--- src/rtl/multicycle_cu.sv ---
// multicycle_cu: multi-cycle control unit for the RV32I core.
// Each instruction moves through FETCH/DECODE/EXEC/MEM/WB. One single-ported
// memory serves both instruction fetch and data access, using a req/ready
// handshake that traps when the memory does not answer in time.
// Optional feature macro: CU_ILLEGAL_TRAP_EN. When it is defined, an illegal
// opcode traps with fault=01. When it is undefined, an illegal opcode retires
// like FENCE.
module multicycle_cu #(
  parameter int MEM_TIMEOUT = 15
) (
  input  logic       clk,
  input  logic       rst,
  input  logic [6:0] i_opcode,
  input  logic       i_inst_20,
  input  logic       i_mem_ready,
  output logic       o_mem_req,
  output logic       o_mem_we,
  output logic       o_ir_write,
  output logic       o_pc_write,
  output logic       o_reg_write,
  output logic       o_branch,
  output logic       o_jump,
  output logic       o_mem_read,
  output logic       o_mem_write,
  output logic       o_alu_src,
  output logic       o_mux_rd1_pc,
  output logic [1:0] o_alu_op,
  output logic [1:0] o_mem_to_reg,
  output logic [2:0] o_state,
  output logic       o_halted,
  output logic       o_halt_cause,
  output logic [1:0] o_fault
);

  // Timeout counter width. It is kept at least 1 bit wide so that
  // MEM_TIMEOUT=0 (timeout disabled) still elaborates.
  localparam int            CW      = (MEM_TIMEOUT > 0) ? $clog2(MEM_TIMEOUT + 1) : 1;
  localparam logic [CW-1:0] TO_LAST = (MEM_TIMEOUT > 0) ? CW'(MEM_TIMEOUT - 1) : '0;

  localparam logic [6:0] OP_R      = 7'b0110011;
  localparam logic [6:0] OP_I      = 7'b0010011;
  localparam logic [6:0] OP_LOAD   = 7'b0000011;
  localparam logic [6:0] OP_STORE  = 7'b0100011;
  localparam logic [6:0] OP_BRANCH = 7'b1100011;
  localparam logic [6:0] OP_JAL    = 7'b1101111;
  localparam logic [6:0] OP_JALR   = 7'b1100111;
  localparam logic [6:0] OP_AUIPC  = 7'b0010111;
  localparam logic [6:0] OP_LUI    = 7'b0110111;
  localparam logic [6:0] OP_FENCE  = 7'b0001111;
  localparam logic [6:0] OP_SYSTEM = 7'b1110011;

  localparam logic [1:0] FAULT_NONE    = 2'b00;
  localparam logic [1:0] FAULT_TIMEOUT = 2'b10;

  typedef enum logic [2:0] {
    S_BOOT   = 3'd0,
    S_FETCH  = 3'd1,
    S_DECODE = 3'd2,
    S_EXEC   = 3'd3,
    S_MEM    = 3'd4,
    S_WB     = 3'd5,
    S_HALT   = 3'd6,
    S_TRAP   = 3'd7
  } state_t;

  state_t        r_state, w_next;
  logic [6:0]    r_op;
  logic [1:0]    r_fault, w_fault;
  logic          r_halt_cause, w_halt_cause;
  logic [CW-1:0] r_cnt;
  logic          w_timeout;

`ifdef CU_ILLEGAL_TRAP_EN
  localparam logic [1:0] FAULT_ILLEGAL = 2'b01;
  logic w_legal;
  // Legal opcodes are the listed RV32I major opcodes. All of them have bits[1:0]=11.
  assign w_legal = i_opcode inside {OP_R, OP_I, OP_LOAD, OP_STORE, OP_BRANCH,
                                    OP_JAL, OP_JALR, OP_AUIPC, OP_LUI, OP_FENCE,
                                    OP_SYSTEM};
`endif

  // The current request has waited MEM_TIMEOUT cycles and ready is still low. Ready wins a tie.
  assign w_timeout = (MEM_TIMEOUT != 0) && !i_mem_ready && (r_cnt == TO_LAST);

  assign o_state      = r_state;
  assign o_halted     = (r_state == S_HALT) || (r_state == S_TRAP);
  assign o_fault      = r_fault;
  assign o_halt_cause = r_halt_cause;

  // State register
  always_ff @(posedge clk or posedge rst) begin
    // NOTE: sequential state uses non-blocking assignments so that every flop
    // samples values from before the edge, whatever order the blocks run in.
    if (rst) r_state <= S_BOOT;
    else     r_state <= w_next;
  end

  // Latched opcode, plus the sticky fault and halt-cause status
  always_ff @(posedge clk or posedge rst) begin
    if (rst) begin
      r_op         <= '0;
      r_fault      <= FAULT_NONE;
      r_halt_cause <= 1'b0;
    end else begin
      if (r_state == S_DECODE) r_op <= i_opcode;
      r_fault      <= w_fault;
      r_halt_cause <= w_halt_cause;
    end
  end

  // Wait counter: counts stalled cycles in FETCH/MEM and clears on any state change
  always_ff @(posedge clk or posedge rst) begin
    if (rst)
      r_cnt <= '0;
    else if ((r_state == S_FETCH || r_state == S_MEM) && w_next == r_state)
      r_cnt <= r_cnt + CW'(1);
    else
      r_cnt <= '0;
  end

  // Datapath control fields decoded from the latched opcode during EXEC/MEM/WB
  always_comb begin
    // NOTE: every output of a combinational block gets a default first, so no
    // path through the case statements can leave a value held (no latches).
    o_branch     = 1'b0;
    o_jump       = 1'b0;
    o_mem_read   = 1'b0;
    o_mem_write  = 1'b0;
    o_alu_src    = 1'b0;
    o_mux_rd1_pc = 1'b0;
    o_alu_op     = 2'b00;
    o_mem_to_reg = 2'b00;
    if (r_state == S_EXEC || r_state == S_MEM || r_state == S_WB) begin
      case (r_op)
        OP_R:      o_alu_op = 2'b10;
        OP_I:      begin o_alu_op = 2'b10; o_alu_src = 1'b1; end
        OP_LOAD:   begin o_alu_src = 1'b1; o_mem_read = 1'b1; o_mem_to_reg = 2'b01; end
        OP_STORE:  begin o_alu_src = 1'b1; o_mem_write = 1'b1; end
        OP_BRANCH: begin o_alu_op = 2'b01; o_branch = 1'b1; end
        OP_JAL:    begin o_jump = 1'b1; o_mux_rd1_pc = 1'b1; o_alu_src = 1'b1; o_mem_to_reg = 2'b10; end
        OP_JALR:   begin o_jump = 1'b1; o_alu_src = 1'b1; o_mem_to_reg = 2'b10; end
        OP_AUIPC:  begin o_mux_rd1_pc = 1'b1; o_alu_src = 1'b1; end
        OP_LUI:    begin o_alu_src = 1'b1; o_mem_to_reg = 2'b11; end
        default:   ;  // FENCE, and illegal opcodes that retire as FENCE
      endcase
    end
  end

  // Next state, memory handshake and per-state write strobes
  always_comb begin
    w_next       = r_state;
    w_fault      = r_fault;
    w_halt_cause = r_halt_cause;
    o_mem_req    = 1'b0;
    o_mem_we     = 1'b0;
    o_ir_write   = 1'b0;
    o_pc_write   = 1'b0;
    o_reg_write  = 1'b0;
    case (r_state)
      S_BOOT: w_next = S_FETCH;
      S_FETCH: begin
        o_mem_req = 1'b1;
        if (i_mem_ready) begin
          o_ir_write = 1'b1;
          w_next     = S_DECODE;
        end else if (w_timeout) begin
          w_next  = S_TRAP;
          w_fault = FAULT_TIMEOUT;
        end
      end
      S_DECODE: begin
        if (i_opcode == OP_SYSTEM) begin
          w_next       = S_HALT;
          w_halt_cause = i_inst_20;
        end
`ifdef CU_ILLEGAL_TRAP_EN
        else if (!w_legal) begin
          w_next  = S_TRAP;
          w_fault = FAULT_ILLEGAL;
        end
`endif
        else begin
          w_next = S_EXEC;
        end
      end
      S_EXEC: begin
        case (r_op)
          OP_LOAD, OP_STORE:                              w_next = S_MEM;
          OP_R, OP_I, OP_JAL, OP_JALR, OP_AUIPC, OP_LUI:  w_next = S_WB;
          default: begin  // Branch, FENCE, illegal
            o_pc_write = 1'b1;
            w_next     = S_FETCH;
          end
        endcase
      end
      S_MEM: begin
        o_mem_req = 1'b1;
        o_mem_we  = (r_op == OP_STORE);
        if (i_mem_ready) begin
          if (r_op == OP_STORE) begin
            o_pc_write = 1'b1;
            w_next     = S_FETCH;
          end else begin
            w_next = S_WB;
          end
        end else if (w_timeout) begin
          w_next  = S_TRAP;
          w_fault = FAULT_TIMEOUT;
        end
      end
      S_WB: begin
        o_reg_write = 1'b1;
        o_pc_write  = 1'b1;
        w_next      = S_FETCH;
      end
      default: ;  // HALT and TRAP hold until reset
    endcase
  end

endmodule

--- config.mk ---
export PLATFORM = ihp-sg13g2
export DESIGN_NAME = multicycle_cu
export DESIGN_NICKNAME = d
export VERILOG_FILES = /design/src/rtl/multicycle_cu.sv
export SDC_FILE = /design/constraint.sdc
export NUM_CORES = 1
export LEC_CHECK = 0
export BUFFER_PORTS_ARGS = -buffer_cell sg13g2_buf_2
export CORE_MARGIN = 20
export CORE_UTILIZATION = 30
export DETAILED_ROUTE_END_ITERATION = 8
export PLACE_DENSITY = 0.61
export SETUP_SLACK_MARGIN = 0.02
export SLEW_MARGIN = 20
export SYNTH_ARGS = -nofsm -noshare
export SYNTH_HDL_FRONTEND = slang
export SYNTH_SLANG_ARGS = --single-unit
--- constraint.sdc ---
create_clock -name clk -period 3.5 [get_ports clk]
set_input_delay 1.05 -clock clk [delete_from_list [all_inputs] [get_ports clk]]
set_output_delay 1.05 -clock clk [all_outputs]
set_load 0.01 [all_outputs]
==> results.md, run 1 <==
- Syn nets: ~140
- Largest net degree at the start of global routing: 9
- Register bit total from synthesis: 16
- # setup viols final: 0
- CTS Hold Bufs: 0
- Die X: 119.8 um
- Final clock skew: approximately 0.0031 ns
- Most frequent cells in the layout: buf_2, nor2_1, dfrbpq_1
- CP max stage cell: and4_1
- Final RePlAce weighted congestion: 0.4790
- Min-delay src: o_fault[1]$_DFFE_PP0P_
- Place WS: 0.9485 ns
- Worst-case clock buffer depth: 2
- Layout Nets: 175
- Post-cts sizing count: 0
- Non-Filler Cell Area, Final: 2203 um2
- Area after DPL: approximately 2100 um2
- RSZ-0062 raised after global routing: no
- Gr ovfl total: 0
- Rows: 20
- First-pass GRT wire length: roughly 6400 um
- Hold Vio Cnt, Final: 0
- Post-Synthesis Cell Area: approximately 1900 um2
- Final WS setup: ~0.95 ns
- Routed len/inst: ~25 um
- Crit path largest cell delay: between 0.1 and 0.15 ns
- CTS tree: done
- Commonest non-fill, non-tap cell in the layout: buf_2
- Area grow syn2layout: 15.18%
- Crit path DAT: around 1.5 ns
- Cts bufs inserted: 5
- Die area: 14360 um2
- Crit path max fanout: 5
- Startpoint types: input port
- Syn Area/Cell: 15.42 um2
- Seq/Total Area, Yosys: 0.4099
- Share of post-route cells with drive strength above 1: 0.2778
- Boundary Pins: 33
- Power density cells: between 150 and 200 nW/um2
- Crit. End Element: primary output
- Routed WL: between 4000 and 5000 um
- H-tree depth: 2
- Reg-to-Reg Start: o_state[1]$_DFF_PP0_
- IO buf count: 31
- Hpwl dp: between 3000 and 4000 um
- Clock latency on the worst-skew pair: 0.18 ns
- Die Ht: approximately 120 um
- Overall Global Routing Usage: 0.04108
- Starting Density: 0.3175
- CTS Sinks: 16
- Tap Cells: 0
- Slew Limit Fails: 0
- Run status: completed
- Worst-path cell chain: buf_2, and4_1, o21ai_1, o21ai_1, buf_2
- P_leak: about 240 nW
- Final Critical Period: 2.550 ns
- Initial antenna violation count: 0
- Iteration-0 DRC count of the detailed router: between 70 and 80
- Final hold slack: ~0.28 ns
- Tightest Hold Check Type: flop to flop
- Mapped Cells: 124
- Clock slew seen by the registers of the worst setup and hold paths: roughly 0.04 ns
- Max-fanout violation count: 0
- Critical path class: input port to primary output
- Final core occ: 0.3657
- Max IR drop VDD: approximately 960 uV
- Avg Vias per Cell: 5.957
- Yosys warns: 1
- Worst rel slew slack: 0.9051
- CP startpoint: i_mem_ready
- Diodes inserted: 0
- Maximum clock frequency: just under 400 MHz
- Drc violations: 0
- Max Cap Viol: 0
- Post-route ant nets: 0
- Core ar.: between 6000 and 7000 um2
- Netlist cell types: 32
- Slew @ Worst Pin: 0.2380 ns
- Vias in the first global route: around 1.0k
- Post-CTS Setup Bufs: 0
- First drt pass iteration count: 4
- Worst path required time: roughly 2.5 ns
- Root buffer cell: buf_4
- TNS Setup: 0 ns
- Vias after detailed routing: 965
- Period utilization: 0.7286
## where the power goes
group / internal (mW) / total [mW] / switching (mW)
Combinational: 0.00849 / 0.0200 / 0.0115
Clock: 0.0523 / 0.0945 / 0.0420
Sequential: 0.243 / 0.246 / 0.00261
Total: 0.304 / 0.360 / 0.0561
## synth_stat cells
cell | instances | area [um2]
buf_16 | 1 | 45.36
dfrbpq_1 | 16 | 783.8
tielo | 1 | 7.258
nor4_2 | 1 | 21.77
nand2_2 | 1 | 10.89
nor4_1 | 2 | 21.77
xnor2_1 | 1 | 14.52
nor2b_1 | 5 | 45.36
mux2_1 | 9 | 163.3
nor2_1 | 18 | 130.6
nand2b_2 | 1 | 14.52
a21o_1 | 1 | 12.70
a22oi_1 | 2 | 21.70
nand4_1 | 1 | 10.89
and2_1 | 2 | 18.14
and4_1 | 1 | 14.52
nor3_1 | 4 | 36.29
xor2_1 | 2 | 29.03
buf_1 | 2 | 14.52
inv_1 | 7 | 38.10
buf_4 | 1 | 14.52
buf_8 | 2 | 47.17
nand2_1 | 11 | 79.83
nand2b_1 | 1 | 9.072
nor2b_2 | 2 | 25.40
nand3b_1 | 1 | 12.70
o21ai_1 | 7 | 63.50
or2_1 | 2 | 18.14
nor2_2 | 2 | 21.77
a21oi_2 | 2 | 29.03
a21oi_1 | 10 | 90.72
nand3_1 | 5 | 45.36
## stage by stage
stage / power [mW] / std cells
6_report: 0.3603 / 162
5_1_grt: 0.3716 / 162
4_1_cts: 0.3624 / 162
3_5_place_dp: 0.2684 / 157
3_3_place_gp: 0.2679 / 157
2_1_floorplan: 0.2608 / 124
## registers in the layout (all words and copies together), names as in the netlist
name          count
o_fault           1
o_halt_cause      1
o_state           3
r_cnt             4
r_op              7
## layout make-up
type,instances,area (um2)
Sequential cell,16,783.8
Inverter,7,38.10
Multi-Input combinational cell,94,961.6
Fill cell,416,3821
Clock buffer,5,72.58
Timing Repair Buffer,39,339.3
Tie cell,1,7.258
## worst max-delay path, delay by kind of cell
kind | cells | cell delay (ns)
buffers and inverters | 2 | 0.19
AND/OR/NAND/NOR | 1 | 0.14
AO/OA/AOI/OAI | 2 | 0.11
## kinds of logic after synthesis
group | count (synthesis) | synth area share
other cells | 1 | 0.003795
simple gates | 60 | 0.2808
compound gates | 22 | 0.1138
flops | 16 | 0.4099
buf+inv | 13 | 0.08349
mux | 9 | 0.08539
xor+xnor | 3 | 0.02277
## final timing paths
| kind | slack (ns) | cells after the start | to |
|---|---|---|---|
| min | 0.28 | 1 | o_fault[1]$_DFFE_PP0P_ |
| min in group asynchronous | 1.32 | 3 | r_op[0]$_DFFE_PP0P_ |
| max in group asynchronous | 2.14 | 3 | r_cnt[1]$_DFF_PP0_ |
| min reg2reg | 0.28 | 1 | o_fault[1]$_DFFE_PP0P_ |
| max reg2reg | 2.42 | 5 | o_halt_cause$_DFFE_PP0P_ |
| max | 0.95 | 5 | o_pc_write |
## metal layers
layer,share of wire,track usage,routed length (um),up-vias
Metal1,-,-,-,506
Metal5,0.0010,0,4,-
Metal3,0.44,0.05823,1762,20
Metal4,0.014,0,58,2
Metal2,0.55,0.1133,2195,437
(Power assumes the default switching activity.)
==> run 2: changes to the inputs <==
ABC_AREA = 1   (was unset)
clock period = 2.4 ns   (was 3.5 ns; I/O delays follow)
==> results.md, run 2 <==
- Metal4 wire length: 9 um (-84%)
- First drt pass iteration count: 2 (-2)
- CP Buf/Inv Count: 2 (unchanged)
- Worst-case clock buffer depth: 2 (unchanged)
- Cts bufs inserted: 5 (unchanged)
- Mapped Cells: 152 (+23%)
- Run status: completed
- Boundary Pins: 33 (unchanged)
- Netlist cell types: 25 (-22%)
- Syn nets: 163 (+21%)
- Syn Area/Cell: 13.29 um2 (-14%)
- Slew @ Worst Pin: 0.2920 ns (+0.05406 ns)
- Reg-to-Reg End: r_op[1]$_DFFE_PP0P_
- Diodes inserted: 0 (unchanged)
- Top post-synthesis cells by area: dfrbpq_1, nand2_1, nor2_1, nor2_2, nor3_2
- Period utilization: 0.8982
- Yosys warns: 1 (unchanged)
- Area leader, netlist: dfrbpq_1
- Most Crowded Layer GR: Metal2
- Drc violations: 0 (unchanged)
- Reg-to-Reg Start: o_state[1]$_DFF_PP0_
- Max Cap Viol: 0 (unchanged)
- Clock latency on the worst-skew pair: 0.19 ns (about the same)
- Metal3 WL post-DR: 2023 um (+15%)
- Worst-path cell chain: buf_2, nor2_2, nand2_1, nor2_1, nor2_1, nor2_1, nand2_1, nand3_1, nand2_1, buf_2
- # setup viols final: 0 (unchanged)
- Metal4 Track Usage GR: 0 (unchanged)
- Register bit total from synthesis: 16 (unchanged)
- Grt Metal2 use: 0.09000 (-0.02332)
- Largest Register: r_op
- Seq/Total Area, Yosys: 0.3881 (-0.02174)
- Top delay family on crit path: simple AND/OR/NAND/NOR gates
- Clock slew seen by the registers of the worst setup and hold paths: 0.03 ns (about the same)
- Max-fanout violation count: 0 (unchanged)
- Starting Density: 0.3274 (+0.009883)
- Top_reg_cell synth: dfrbpq_1
- Crit path largest cell delay: 0.10 ns (-0.04 ns)
- GRT Metal3 Usage: 0.07323 (+0.01500)
- Crit path max fanout: 4 (-1)
- IO buf count: 31 (unchanged)
- Gr ovfl total: 0 (unchanged)
- TNS Setup: 0 ns (unchanged)
- Most frequent cells in the layout: buf_2, nand2_1, nor2_1
- WP depth: 10 (+5)
- CP max stage cell: nor2_1
- RSZ-0062 raised after global routing: no
- Die Ht: 122.0 um (+1.8%)
- Synth cell count leaders: nand2_1, nor2_1, dfrbpq_1
- Routed len/inst: 21.14 um (-15%)
- Max reg flops: 7 (unchanged)
- Post-Synthesis Cell Area: 2019 um2 (+5.6%)
- Hold Path Sink: o_fault[1]$_DFFE_PP0P_
- CTS tree: done
- Post-CTS Setup Bufs: 0 (unchanged)
- P_leak: 247.4 nW (+1.2%)
- Count leader, synth: nand2_1
- Avg Vias per Cell: 5.270 (-12%)
- Crit path DAT: 1.44 ns (-0.06 ns)
- Critical path class: input port to primary output
- Die X: 122.0 um (+1.8%)
- Layout fillers: 409 (-1.7%)
- Hold Path Cell Cnt: 1 (unchanged)
- First-pass GRT wire length: 6357 um (-1.4%)
- Largest net degree at the start of global routing: 9 (unchanged)
- Share of post-route cells with drive strength above 1: 0.3598 (+0.08201)
- Max IR drop VDD: 1809 uV (+88%)
- Overall Global Routing Usage: 0.04040 (-0.0006764)
- Hpwl dp: 3303 um (+1.5%)
- Startpoint types: input port
- Die area: 14900 um2 (+3.7%)
- Tap Cells: 0 (unchanged)
- Worst rel slew slack: 0.8835 (-0.02156)
- H-tree depth: 2 (unchanged)
- CTS Hold Bufs: 0 (unchanged)
- Hold Vio Cnt, Final: 0 (unchanged)
- Routed WL: 3996 um (-0.60%)
- Final Critical Period: approximately 2.2 ns
- Reg2Reg Setup Slack: 1.28 ns (-1.14 ns)
- Wl on Metal2: 1963 um (-11%)
- Maximum clock frequency: roughly 460 MHz
- Min-delay src: o_fault[1]$_DFFE_PP0P_
- Vias in the first global route: 1068 (+6.7%)
- Final clock skew: 0.003903 ns (+0.0008099 ns)
- Root buffer cell: buf_4
- Iteration-0 DRC count of the detailed router: 31 (-59%)
- Initial antenna violation count: 0 (unchanged)
- Post-cts sizing count: 0 (unchanged)
- Slew Limit Fails: 0 (unchanged)
- Reg2Reg Depth: 4 (-1)
- Vias after detailed routing: 996 (+3.2%)
- Tightest Hold Check Type: flop to flop
- Layout Nets: 202 (+15%)
- Final core occ: 0.3832 (+0.01757)
- Post-route ant nets: 0 (unchanged)
- Power density cells: 210.2 nW/um2 (+28%)
- Area grow syn2layout: 17.07%
- Core ar.: 6169 um2 (+2.4%)
- Commonest non-fill, non-tap cell in the layout: buf_2
- Rows: 20 (unchanged)
- CTS Sinks: 16 (unchanged)
- Final RePlAce weighted congestion: 0.4831 (+0.86%)
- Worst path required time: 1.68 ns (-0.77 ns)
- Crit. End Element: primary output
- Post-synth top area share: 0.3881 (-0.02174)
run 2: changes by cell type after synthesis, sizes merged, moves of 4 or more:
cell	previous run	this run
nand2b	2	6
inv	7	21
a21oi	12	6
nand2	12	36
mux2	9	4
nor2	20	30
run 2: area by class of cell:
cell class / count / area (um2) / share of cell area
clock buffers: 5 / 72.58 / 0.03070
inverters: 21 / 141.5 / 0.05986
multi-input cells: 111 / 1049 / 0.4436
flip-flops and latches: 16 / 783.8 / 0.3315
tie cells: 1 / 7.258 / 0.003070
repair buffers: 35 / 310.3 / 0.1312
run 2: cells by family after synthesis:
| kind of cell | Yosys count | synth area share |
|---|---|---|
| compound gates | 10 | 0.04762 |
| xor+xnor | 2 | 0.01438 |
| buf+inv | 24 | 0.08895 |
| flops | 16 | 0.3881 |
| mux | 4 | 0.03594 |
| other cells | 1 | 0.003594 |
| simple gates | 95 | 0.4214 |
run 2: how the worst max path moves through the flow:
stage	startpoint	end	slack, ns
2_1_floorplan	i_mem_ready	o_pc_write	0.48
3_3_place_gp	i_mem_ready	o_pc_write	0.28
3_5_place_dp	i_mem_ready	o_pc_write	0.25
4_1_cts	i_mem_ready	o_pc_write	0.25
5_1_grt	i_mem_ready	o_pc_write	0.14
6_report	i_mem_ready	o_pc_write	0.24
run 2: routing by layer:
metal   up-vias  share of wire
Metal1      557              -
Metal2      437           0.49
Metal3        2           0.51
Metal4        0         0.0023
Metal5        -              0
run 2: report_power, final:
group	total (mW)	switching, mW	internal [mW]
Sequential	0.343	0.0000161	0.343
Clock	0.140	0.0636	0.0763
Combinational	0.0136	0.00801	0.00562
Total	0.497	0.0716	0.425
run 2: worst register-to-register path: cells and delay by family (launching register included):
kind	cells	stage delay (ns)
multiplexers	1	0.19
flip-flops	1	0.29
buffers and inverters	2	0.28
AND/OR/NAND/NOR	1	0.24
run 2: stage by stage:
| step | instances | area [um2] | power (mW) | setup WS, ns | hold WS [ns] |
|---|---|---|---|---|---|
| 2_1_floorplan | 152 | 2019 | 0.3520 | 0.4808 | 0.2891 |
| 3_3_place_gp | 184 | 2292 | 0.3603 | 0.2813 | 0.2797 |
| 3_5_place_dp | 184 | 2292 | 0.3604 | 0.2495 | 0.2885 |
| 4_1_cts | 189 | 2364 | 0.5010 | 0.2450 | 0.3004 |
| 5_1_grt | 189 | 2364 | 0.5139 | 0.1412 | 0.3066 |
| 6_report | 189 | 2364 | 0.4969 | 0.2443 | 0.2879 |
==> run 3: changes to the inputs <==
CORE_UTILIZATION = 50   (was 30)
PLACE_DENSITY = 0.87   (was 0.61)
==> results.md, run 3 (same netlist as run 2, synthesis figures left out) <==
- Critical path class: input port to primary output
- Boundary Pins: 33 (unchanged)
- RSZ-0062 raised after global routing: no
- Metal4 wire length: 97 um (+980%)
- CTS Hold Bufs: 0 (unchanged)
- Layout Nets: 202 (unchanged)
- Crit path largest cell delay: 0.11 ns (about the same)
- Register area: 783.8 um2 (unchanged)
- Crit path max fanout: 4 (unchanged)
- First drt pass iteration count: 4 (+2)
- Max reg flops: 7 (unchanged)
- Clock slew seen by the registers of the worst setup and hold paths: 0.05 ns (+0.02 ns)
- Place WS: 0.2319 ns (-0.01760 ns)
- Overall power: 0.4555 mW (-8.3%)
- Hold Vio Cnt, Final: 0 (unchanged)
- Total placed cells including tap cells: 184 (unchanged)
- Grt Metal2 use: 0.1425 (+0.05247)
- Crit. End Element: primary output
- Commonest non-fill, non-tap cell in the layout: buf_2
- Overall Global Routing Usage: 0.05507 (+0.01467)
- Crit path DAT: 1.46 ns (+0.02 ns)
- Max Cap Viol: 0 (unchanged)
- Clock latency on the worst-skew pair: 0.19 ns (about the same)
- CP max stage cell: nor2_1
- Final WS setup: 0.2190 ns (-0.02535 ns)
- Share of power burned in registers: 0.751 (+0.060)
- Cell internal pwr: 0.3887 mW (-8.6%)
- Metal4 Track Usage GR: 0 (unchanged)
- Final RePlAce weighted congestion: 0.5173 (+7.1%)
- Multi-input gate area: 1049 um2 (unchanged)
- Vias in the first global route: 1065 (-0.28%)
- GRT Metal3 Usage: 0.08547 (+0.01224)
- Combinational share of power: 0.031 (+0.004)
- Startpoint types: input port
- Period utilization: 0.9088 (+0.01056)
- Area grow syn2layout: 15.72%
- Slew @ Worst Pin: 0.2304 ns (-0.06162 ns)
- Maximum clock frequency: 458.5 MHz (-1.2%)
- Wl on Metal2: 2035 um (+3.7%)
- Initial antenna violation count: 0 (unchanged)
- Layout fillers: 223 (-45%)
- IO buf count: 31 (unchanged)
- Metal3 WL post-DR: 1751 um (-13%)
- Root buffer cell: buf_2
- Largest Register: r_op
- Area after DPL: 2292 um2 (unchanged)
- Vias after detailed routing: 1058 (+6.2%)
- Largest net degree at the start of global routing: 9 (unchanged)
- Non-Filler Cell Area, Final: 2337 um2 (-1.2%)
- # setup viols final: 0 (unchanged)
- P_leak: 103.0 nW (-58%)
- CTS tree: done
- CTS Sinks: 16 (unchanged)
- Worst-path cell chain: buf_2, nor2_2, nand2_1, nor2_1, nor2_1, nor2_1, nand2_1, nand3_1, nand2_1, buf_2
- Die Ht: 103.6 um (-15%)
- Die X: 103.6 um (-15%)
- Diodes inserted: 0 (unchanged)
- Post-CTS Setup Bufs: 0 (unchanged)
- Routed len/inst: 20.55 um (-2.8%)
- Run status: completed
- Routed WL: 3884 um (-2.8%)
- Post-route insts no fill: 189 (unchanged)
- Post-route ant nets: 0 (unchanged)
- Core ar.: 3832 um2 (-38%)
- Most frequent cells in the layout: buf_2, nand2_1, nor2_1
- Clk pwr share: 0.219 (-0.063)
- Max-fanout violation count: 0 (unchanged)
- Slew Limit Fails: 0 (unchanged)
- Max IR drop VDD: 1386 uV (-23%)
- Worst rel slew slack: 0.9081 (+0.02458)
- Die area: 10720 um2 (-28%)
- Psw: 0.06672 mW (-6.9%)
- Power density cells: 194.9 nW/um2 (-7.3%)
- First-pass GRT wire length: 6408 um (+0.80%)
- H-tree depth: 2 (unchanged)
- Tap Cells: 0 (unchanged)
- Hpwl dp: 3203 um (-3.0%)
- Iteration-0 DRC count of the detailed router: 52 (+68%)
- Post-cts sizing count: 0 (unchanged)
- Avg Vias per Cell: 5.598 (+6.2%)
- Drc violations: 0 (unchanged)
- Rows: 16 (-20%)
- Final clock skew: 0.008118 ns (+0.004216 ns)
- Hold Path Cell Cnt: 1 (unchanged)
- Tightest Hold Check Type: flop to flop
- Most Crowded Layer GR: Metal2
- Worst-case clock buffer depth: 2 (unchanged)
- Reg2Reg Depth: 4 (unchanged)
- Cts bufs inserted: 5 (unchanged)
- TNS Setup: 0 ns (unchanged)
- Worst path required time: 1.68 ns (about the same)
- Starting Density: 0.5270 (+0.1996)
- Gr ovfl total: 0 (unchanged)
- Share of post-route cells with drive strength above 1: 0.3598 (unchanged)
- Final Critical Period: 2.181 ns (+0.02535 ns)
- Sw Ratio: 0.1465 (+0.002322)
-- run 3: routing by layer --
metal | vias up | share of wire
Metal1 | 560 | -
Metal2 | 479 | 0.52
Metal3 | 19 | 0.45
Metal4 | 0 | 0.025
Metal5 | - | 0
-- run 3: cell type report --
class / count / area share
multi-input combinational: 111 / 0.4488
sequential: 16 / 0.3354
tie: 1 / 0.003106
timing repair buffer: 35 / 0.1328
inverter: 21 / 0.06056
clock buffer: 5 / 0.01941
-- run 3: power by group through the flow --
stage / registers (mW) / clock network (mW) / logic [mW]
6_report: 0.342 / 0.0997 / 0.0139
2_1_floorplan: 0.347 / 0 / 0.00527
4_1_cts: 0.342 / 0.102 / 0.0140
5_1_grt: 0.341 / 0.114 / 0.0156
3_3_place_gp: 0.347 / 0 / 0.0131
3_5_place_dp: 0.347 / 0 / 0.0138
-- run 3: critical path, delay by kind of cell --
family / cells / cell delay [ns]
buffers and inverters: 2 / 0.17
AND/OR/NAND/NOR: 8 / 0.57
-- run 3: path summary, 6_finish.rpt --
check                                        from  slack [ns]                       end
min reg2reg                o_fault[1]$_DFFE_PP0P_        0.29    o_fault[1]$_DFFE_PP0P_
min in group asynchronous                     rst        0.80  o_halt_cause$_DFFE_PP0P_
max reg2reg                  o_state[2]$_DFF_PP0_        1.22       r_op[1]$_DFFE_PP0P_
min                        o_fault[1]$_DFFE_PP0P_        0.29    o_fault[1]$_DFFE_PP0P_
max in group asynchronous                     rst        1.29      o_state[2]$_DFF_PP0_
max                                   i_mem_ready        0.22                o_pc_write
-- run 3: per-stage QoR --
stage,util,hold slack (ns)
2_1_floorplan,-,0.2891
3_3_place_gp,0.5980,0.2750
3_5_place_dp,0.5980,0.2823
4_1_cts,0.6098,0.2972
5_1_grt,0.6098,0.3137
6_report,0.6098,0.2933
